**config.mk**
```make
export PLATFORM = ihp-sg13g2
export DESIGN_NAME = rf_read_port
export DESIGN_NICKNAME = d
export VERILOG_FILES = /design/src/rtl/rf_pkg.sv /design/src/rtl/rf_operand_sel.sv /design/src/rtl/rf_read_port.sv
export SDC_FILE = /design/constraint.sdc
export NUM_CORES = 1
export LEC_CHECK = 0
export ABC_AREA = 1
export BUFFER_PORTS_ARGS = -buffer_cell sg13g2_buf_2
export CAP_MARGIN = 20
export CELL_PAD_IN_SITES_DETAIL_PLACEMENT = 0
export CELL_PAD_IN_SITES_GLOBAL_PLACEMENT = 1
export CORE_MARGIN = 35
export CORE_UTILIZATION = 45
export CTS_CLUSTER_DIAMETER = 80
export DETAILED_ROUTE_END_ITERATION = 8
export PLACE_DENSITY_LB_ADDON = 0.1
export REMOVE_ABC_BUFFERS = 1
export SYNTH_ARGS = -nofsm -noshare
export SYNTH_HDL_FRONTEND = slang
export SYNTH_SLANG_ARGS = --single-unit
```
**constraint.sdc**
```tcl
create_clock -name clk -period 1.4 [get_ports clk]
set_input_delay 0.07 -clock clk [delete_from_list [all_inputs] [get_ports clk]]
set_output_delay 0.07 -clock clk [all_outputs]
set_load 0.02 [all_outputs]
```
**src/rtl/rf_pkg.sv**
```systemverilog
// Shared types for the 16x16 register file and its read-side agent.
// The entry struct is the unit stored in the read-port response FIFO.
package rf_pkg;

   localparam int NUM_REGS = 16;
   localparam int DATA_W   = 16;
   localparam int ADDR_W   = $clog2(NUM_REGS);

   typedef logic [ADDR_W-1:0] rf_idx_t;
   typedef logic [DATA_W-1:0] rf_word_t;

   typedef struct packed {
      rf_idx_t  src1;
      rf_idx_t  src2;
      rf_word_t data1;
      rf_word_t data2;
   } rd_entry_t;

endpackage

```
**src/rtl/rf_operand_sel.sv**
```systemverilog
// Operand source select: zero register, then snooped write, then current data.
// Used both for capture from the file and for refreshing buffered operands.
module rf_operand_sel #(
   parameter int DATA_W      = 16,
   parameter int ADDR_W      = 4,
   parameter bit ZERO_REG_EN = 1'b0
) (
   input  logic [ADDR_W-1:0] src,
   input  logic [DATA_W-1:0] cur_data,
   input  logic              wr_en,
   input  logic [ADDR_W-1:0] wr_addr,
   input  logic [DATA_W-1:0] wr_data,
   output logic [DATA_W-1:0] sel_data
);

   logic is_zero;
   logic wr_hit;

   assign is_zero = ZERO_REG_EN && (src == '0);
   assign wr_hit  = wr_en && (wr_addr == src) && !is_zero;

   always_comb begin
      if (is_zero)     sel_data = '0;
      else if (wr_hit) sel_data = wr_data;
      else             sel_data = cur_data;
   end

endmodule

```
**src/rtl/rf_read_port.sv**
```systemverilog
// Read-side agent for the register file: issues read addresses, captures both
// operands into a response FIFO and keeps buffered operands coherent with writes.
module rf_read_port #(
   parameter int DATA_W      = rf_pkg::DATA_W,
   parameter int ADDR_W      = rf_pkg::ADDR_W,
   parameter int DEPTH       = 2,
   parameter bit ZERO_REG_EN = 1'b0
) (
   input  logic              clk,
   input  logic              rst_n,
   input  logic              req_valid,
   output logic              req_ready,
   input  logic [ADDR_W-1:0] req_src1,
   input  logic [ADDR_W-1:0] req_src2,
   output logic [ADDR_W-1:0] rf_addr1,
   output logic [ADDR_W-1:0] rf_addr2,
   input  logic [DATA_W-1:0] rf_data1,
   input  logic [DATA_W-1:0] rf_data2,
   input  logic              wr_en,
   input  logic [ADDR_W-1:0] wr_addr,
   input  logic [DATA_W-1:0] wr_data,
   output logic              rsp_valid,
   input  logic              rsp_ready,
   output logic [DATA_W-1:0] rsp_data1,
   output logic [DATA_W-1:0] rsp_data2
);

   import rf_pkg::*;

   localparam int PTR_W = $clog2(DEPTH);
   localparam int CNT_W = $clog2(DEPTH + 1);

   rd_entry_t         mem_q [DEPTH];
   rd_entry_t         mem_d [DEPTH];
   logic [PTR_W-1:0]  rd_ptr_q, rd_ptr_d;
   logic [PTR_W-1:0]  wr_ptr_q, wr_ptr_d;
   logic [CNT_W-1:0]  count_q, count_d;
   logic              push, pop;
   logic [DATA_W-1:0] cap1, cap2;
   logic [DATA_W-1:0] ref1 [DEPTH];
   logic [DATA_W-1:0] ref2 [DEPTH];

   // Slot idx holds a live entry when its distance from the head is below the count.
   function automatic logic is_live(input logic [PTR_W-1:0] idx,
                                    input logic [PTR_W-1:0] head,
                                    input logic [CNT_W-1:0] cnt);
      logic [PTR_W-1:0] offs;
      offs = idx - head;
      return CNT_W'(offs) < cnt;
   endfunction

   assign rf_addr1  = req_src1;
   assign rf_addr2  = req_src2;
   assign req_ready = (count_q != CNT_W'(DEPTH));
   assign rsp_valid = (count_q != '0);
   assign push      = req_valid && req_ready;
   assign pop       = rsp_valid && rsp_ready;

   rf_operand_sel #(.DATA_W(DATA_W), .ADDR_W(ADDR_W), .ZERO_REG_EN(ZERO_REG_EN)) u_cap1 (
      .src(req_src1), .cur_data(rf_data1), .wr_en(wr_en), .wr_addr(wr_addr),
      .wr_data(wr_data), .sel_data(cap1)
   );

   rf_operand_sel #(.DATA_W(DATA_W), .ADDR_W(ADDR_W), .ZERO_REG_EN(ZERO_REG_EN)) u_cap2 (
      .src(req_src2), .cur_data(rf_data2), .wr_en(wr_en), .wr_addr(wr_addr),
      .wr_data(wr_data), .sel_data(cap2)
   );

   // Refresh candidates: each stored operand re-selected against the current write.
   for (genvar g = 0; g < DEPTH; g++) begin : g_refresh
      rf_operand_sel #(.DATA_W(DATA_W), .ADDR_W(ADDR_W), .ZERO_REG_EN(ZERO_REG_EN)) u_ref1 (
         .src(mem_q[g].src1), .cur_data(mem_q[g].data1), .wr_en(wr_en),
         .wr_addr(wr_addr), .wr_data(wr_data), .sel_data(ref1[g])
      );
      rf_operand_sel #(.DATA_W(DATA_W), .ADDR_W(ADDR_W), .ZERO_REG_EN(ZERO_REG_EN)) u_ref2 (
         .src(mem_q[g].src2), .cur_data(mem_q[g].data2), .wr_en(wr_en),
         .wr_addr(wr_addr), .wr_data(wr_data), .sel_data(ref2[g])
      );
   end

   always_comb begin
      // NOTE: every output of a combinational block gets a default first so no path infers a latch.
      rd_ptr_d = rd_ptr_q + PTR_W'(pop);
      wr_ptr_d = wr_ptr_q + PTR_W'(push);
      count_d  = count_q + CNT_W'(push) - CNT_W'(pop);
      for (int i = 0; i < DEPTH; i++) begin
         mem_d[i] = mem_q[i];
         if (is_live(PTR_W'(i), rd_ptr_q, count_q) && !(pop && PTR_W'(i) == rd_ptr_q)) begin
            mem_d[i].data1 = ref1[i];
            mem_d[i].data2 = ref2[i];
         end
         // The write slot is never live while there is room, so capture cannot collide with refresh.
         if (push && PTR_W'(i) == wr_ptr_q) begin
            mem_d[i].src1  = req_src1;
            mem_d[i].src2  = req_src2;
            mem_d[i].data1 = cap1;
            mem_d[i].data2 = cap2;
         end
      end
   end

   // NOTE: sequential state uses non-blocking assignments so every flop samples pre-edge values.
   always_ff @(posedge clk or negedge rst_n) begin
      if (!rst_n) begin
         rd_ptr_q  <= '0;
         wr_ptr_q  <= '0;
         count_q   <= '0;
         rsp_data1 <= '0;
         rsp_data2 <= '0;
         // NOTE: the entry storage is reset too, so no stale operand survives a reset.
         for (int i = 0; i < DEPTH; i++) mem_q[i] <= '0;
      end else begin
         rd_ptr_q <= rd_ptr_d;
         wr_ptr_q <= wr_ptr_d;
         count_q  <= count_d;
         mem_q    <= mem_d;
         // When the FIFO drains the outputs keep the last popped operands.
         if (count_d != '0) begin
            rsp_data1 <= mem_d[rd_ptr_d].data1;
            rsp_data2 <= mem_d[rd_ptr_d].data2;
         end
      end
   end

endmodule

```
==> reports/summary.txt <==
Sw Pwr - 6.18 mW
initial antenna violation count - 0
synth cell count leaders - nand3_1, nand2_1, dfrbpq_1
via count - 7213
pin count of the biggest net entering global routing - 17
P_leak - 764 nW
top cell type's share of synthesized area - 0.455
P_int - 13.9 mW
top post-synthesis cells by area - dfrbpq_1, nand3_1, nand2_1
HP Class - input pin to flop
CP dominant cell by count - nand3_1
H-tree levels - 5
Fin. Hold Viols - 0
post-synth cell types - 24
row cnt - 43
Critical R2R Launch - count_q[1]$_DFF_PN0_
Max Clock Freq - 710 MHz
Top Ports - 107
crit path DAT - 1.66 ns
wire per inst - 29.1 µm
combinational share of power - 0.392
Iteration-0 DRC Markers - 326
Reg clk slew, reported paths - 0.02 ns
utilization after layout - 0.623
routability cong. - 0.510
Critical Path RT - 1.65 ns
r2r setup slk - -0.008 ns
PnR worst setup slack - -0.00750 ns
Placed Cells - 1072
final setup fails - 1
Die ar. - 56000 µm²
cell count after synthesis - 889
failing checks - max-fanout violations, negative setup slack
CTS max path bufs - 3
DR pass1 iterations - 5
clk_skew - 0.00783 ns
grt ovf - 0
VDD IR max - 14300 µV
post-synthesis sequential area ratio - 0.455
DIE WIDTH - 237 µm
critical path type - flop to flop
crit-path cells - nor2_2 -> nor3_1 -> nor2b_2 -> nand3_1 -> buf_2 -> buf_1 -> nand2_1 -> nand3_1 -> nand3_1 -> nand3_1 -> nand2_1
first-pass GRT wire length - 50900 µm
layout net count - 1246
WL final - 34700 µm
number of max-fanout violations in the final report - 1
DRC violations left - 0
Slowest cell on crit path - dfrbpq_2
CTS buffer count - 49
hold_sp - rf_data2[15]
status - complete, but fails checks
R2R depth - 11
vias in the first global route - 7297
Relative slew margins - 0.898
Seq cells post-synth - 116
port bufs - 106
Netlist Area Pre-Place - 12500 µm²
Period minus WS final - 1.41 ns
syn_area_per_cell - 14.0 µm²
Starting Density - 0.462
CTS sink cnt - 116
Slew Viols, Final - 0
TAP cells - 0
global-route usage over all layers - 0.0806
critical path launch point type - flop
vias per cell - 6.06
switch share - 0.308
hold_ws - 0.0222 ns
ys flop type - dfrbpq_1
CP endpoint kind - flop
Synth area leader - dfrbpq_1
# diodes - 0
reg2reg end - rsp_data1[8]$_DFFE_PN0P_
worst-path maximum fanout - 6
unrepaired setup endpoints after global routing - yes
Tcrit/Tclk final - 1.01
Yosys warning total - 1
sequential share of power - 0.370
Hold Path Depth - 4
Max-Cap Viols - 0
core box area - 27000 µm²
Root Buffer - buf_8
share of cells above drive strength 1 - 0.238
Die H - 237 µm
clock insertion delay at the later pin of the skew report - 0.37 ns
final non-filler cell total - 1191
Pwr per Cell Area - 1190 nW/µm²
final antenna-violating net count - 0
Slew @ Worst Pin - 0.256 ns
most frequent cell after synthesis - nand3_1
clock power share - 0.238
DP Wirelength - 26600 µm
max incr delay on CP - 0.21 ns
Area growth syn-to-layout - 34.7%
TritonCTS clock tree - built
Worst Hold End - mem_q[55]$_DFF_PN0_
-- registers in the layout, summed over array words and instances (netlist names) --
signal / flops
count_q: 2
mem_q: 80
rd_ptr_q: 1
rsp_data1: 16
rsp_data2: 16
wr_ptr_q: 1
-- layer usage --
layer	wire length [µm]	up-vias	track usage
Metal1	-	3640	-
Metal2	18000	3331	0.197
Metal3	15300	236	0.131
Metal4	1310	6	0.00148
Metal5	42	-	0
-- worst max-delay path: cells and delay by family (launching register included) --
kind	cells	cell delay [ns]
buffers and inverters	2	0.24
DFF	1	0.21
and+or+nand+nor	9	0.84
-- placed cells by master, fill, tap and decap left out, drive strengths merged --
| cell | count |
|---|---|
| nor2b | 2 |
| o21ai | 6 |
| mux2 | 10 |
| xor2 | 16 |
| nor2 | 16 |
| nand2 | 196 |
| nand3 | 277 |
| inv | 78 |
| a21oi | 6 |
| buf | 323 |
| nand4 | 32 |
| nand2b | 68 |
| dlygate4sd3 | 33 |
| nor3 | 4 |
| xnor2 | 8 |
| dfrbpq | 116 |
-- how the worst max path moves through the flow --
stage | slack (ns) | startpoint | depth (start not counted) | end
final | -0.008 | count_q[1]$_DFF_PN0_ | 11 | rsp_data1[8]$_DFFE_PN0P_
after global routing | -0.1 | count_q[1]$_DFF_PN0_ | 11 | rsp_data1[8]$_DFFE_PN0P_
after CTS | -0.005 | rd_ptr_q$_DFF_PN0_ | 11 | rsp_data1[12]$_DFFE_PN0P_
after detailed placement | -0.18 | rd_ptr_q$_DFF_PN0_ | 11 | rsp_data1[12]$_DFFE_PN0P_
after global placement | -0.11 | count_q[1]$_DFF_PN0_ | 10 | rsp_data1[12]$_DFFE_PN0P_
after floorplan | -1.19 | count_q[0]$_DFF_PN0_ | 9 | rsp_data1[0]$_DFFE_PN0P_
-- cells by family after synthesis --
family,share of synthesized area
buf+inv,0.0773
mux,0.0145
simple gates,0.416
flops,0.455
compound gates,0.00916
xor+xnor,0.0279
-- power groups by stage --
stage	Combinational, mW	Clock, mW	Sequential [mW]
floorplan	3.77	0	7.58
global placement	7.03	0	7.38
detailed placement	7.13	0	7.42
CTS	7.31	4.80	7.40
global route	8.68	5.00	7.52
finish	7.87	4.79	7.42
-- final cells by class --
class / count / area, µm²
multi-input combinational: 641 / 5890
clock buffer: 49 / 1500
clock inverter: 12 / 65.3
timing repair buffer: 307 / 3290
inverter: 66 / 379
fill: 1445 / 10200
sequential: 116 / 5690
-- per-stage QoR --
stage | TNS [ns] | cell area (µm²) | worst slack (ns) | total power, mW
floorplan | -91.18 | 11900 | -1.19 | 11.3
global placement | -0.847 | 14300 | -0.107 | 14.4
detailed placement | -2.30 | 14300 | -0.184 | 14.6
CTS | -0.00463 | 16400 | -0.00463 | 19.5
global route | -1.53 | 16800 | -0.0993 | 21.2
finish | -0.00750 | 16800 | -0.00750 | 20.1
-- repair_timing --
item / in CTS / in global routing
hold buffers: 32 / 1
endpoints found under the hold margin: 54 / 1
setup buffers: 7 / 21
resized for setup: 7 / 45
setup endpoints to repair: 37 / 41
pin swaps: 2 / 22
Power figures use the tool's default switching activity.
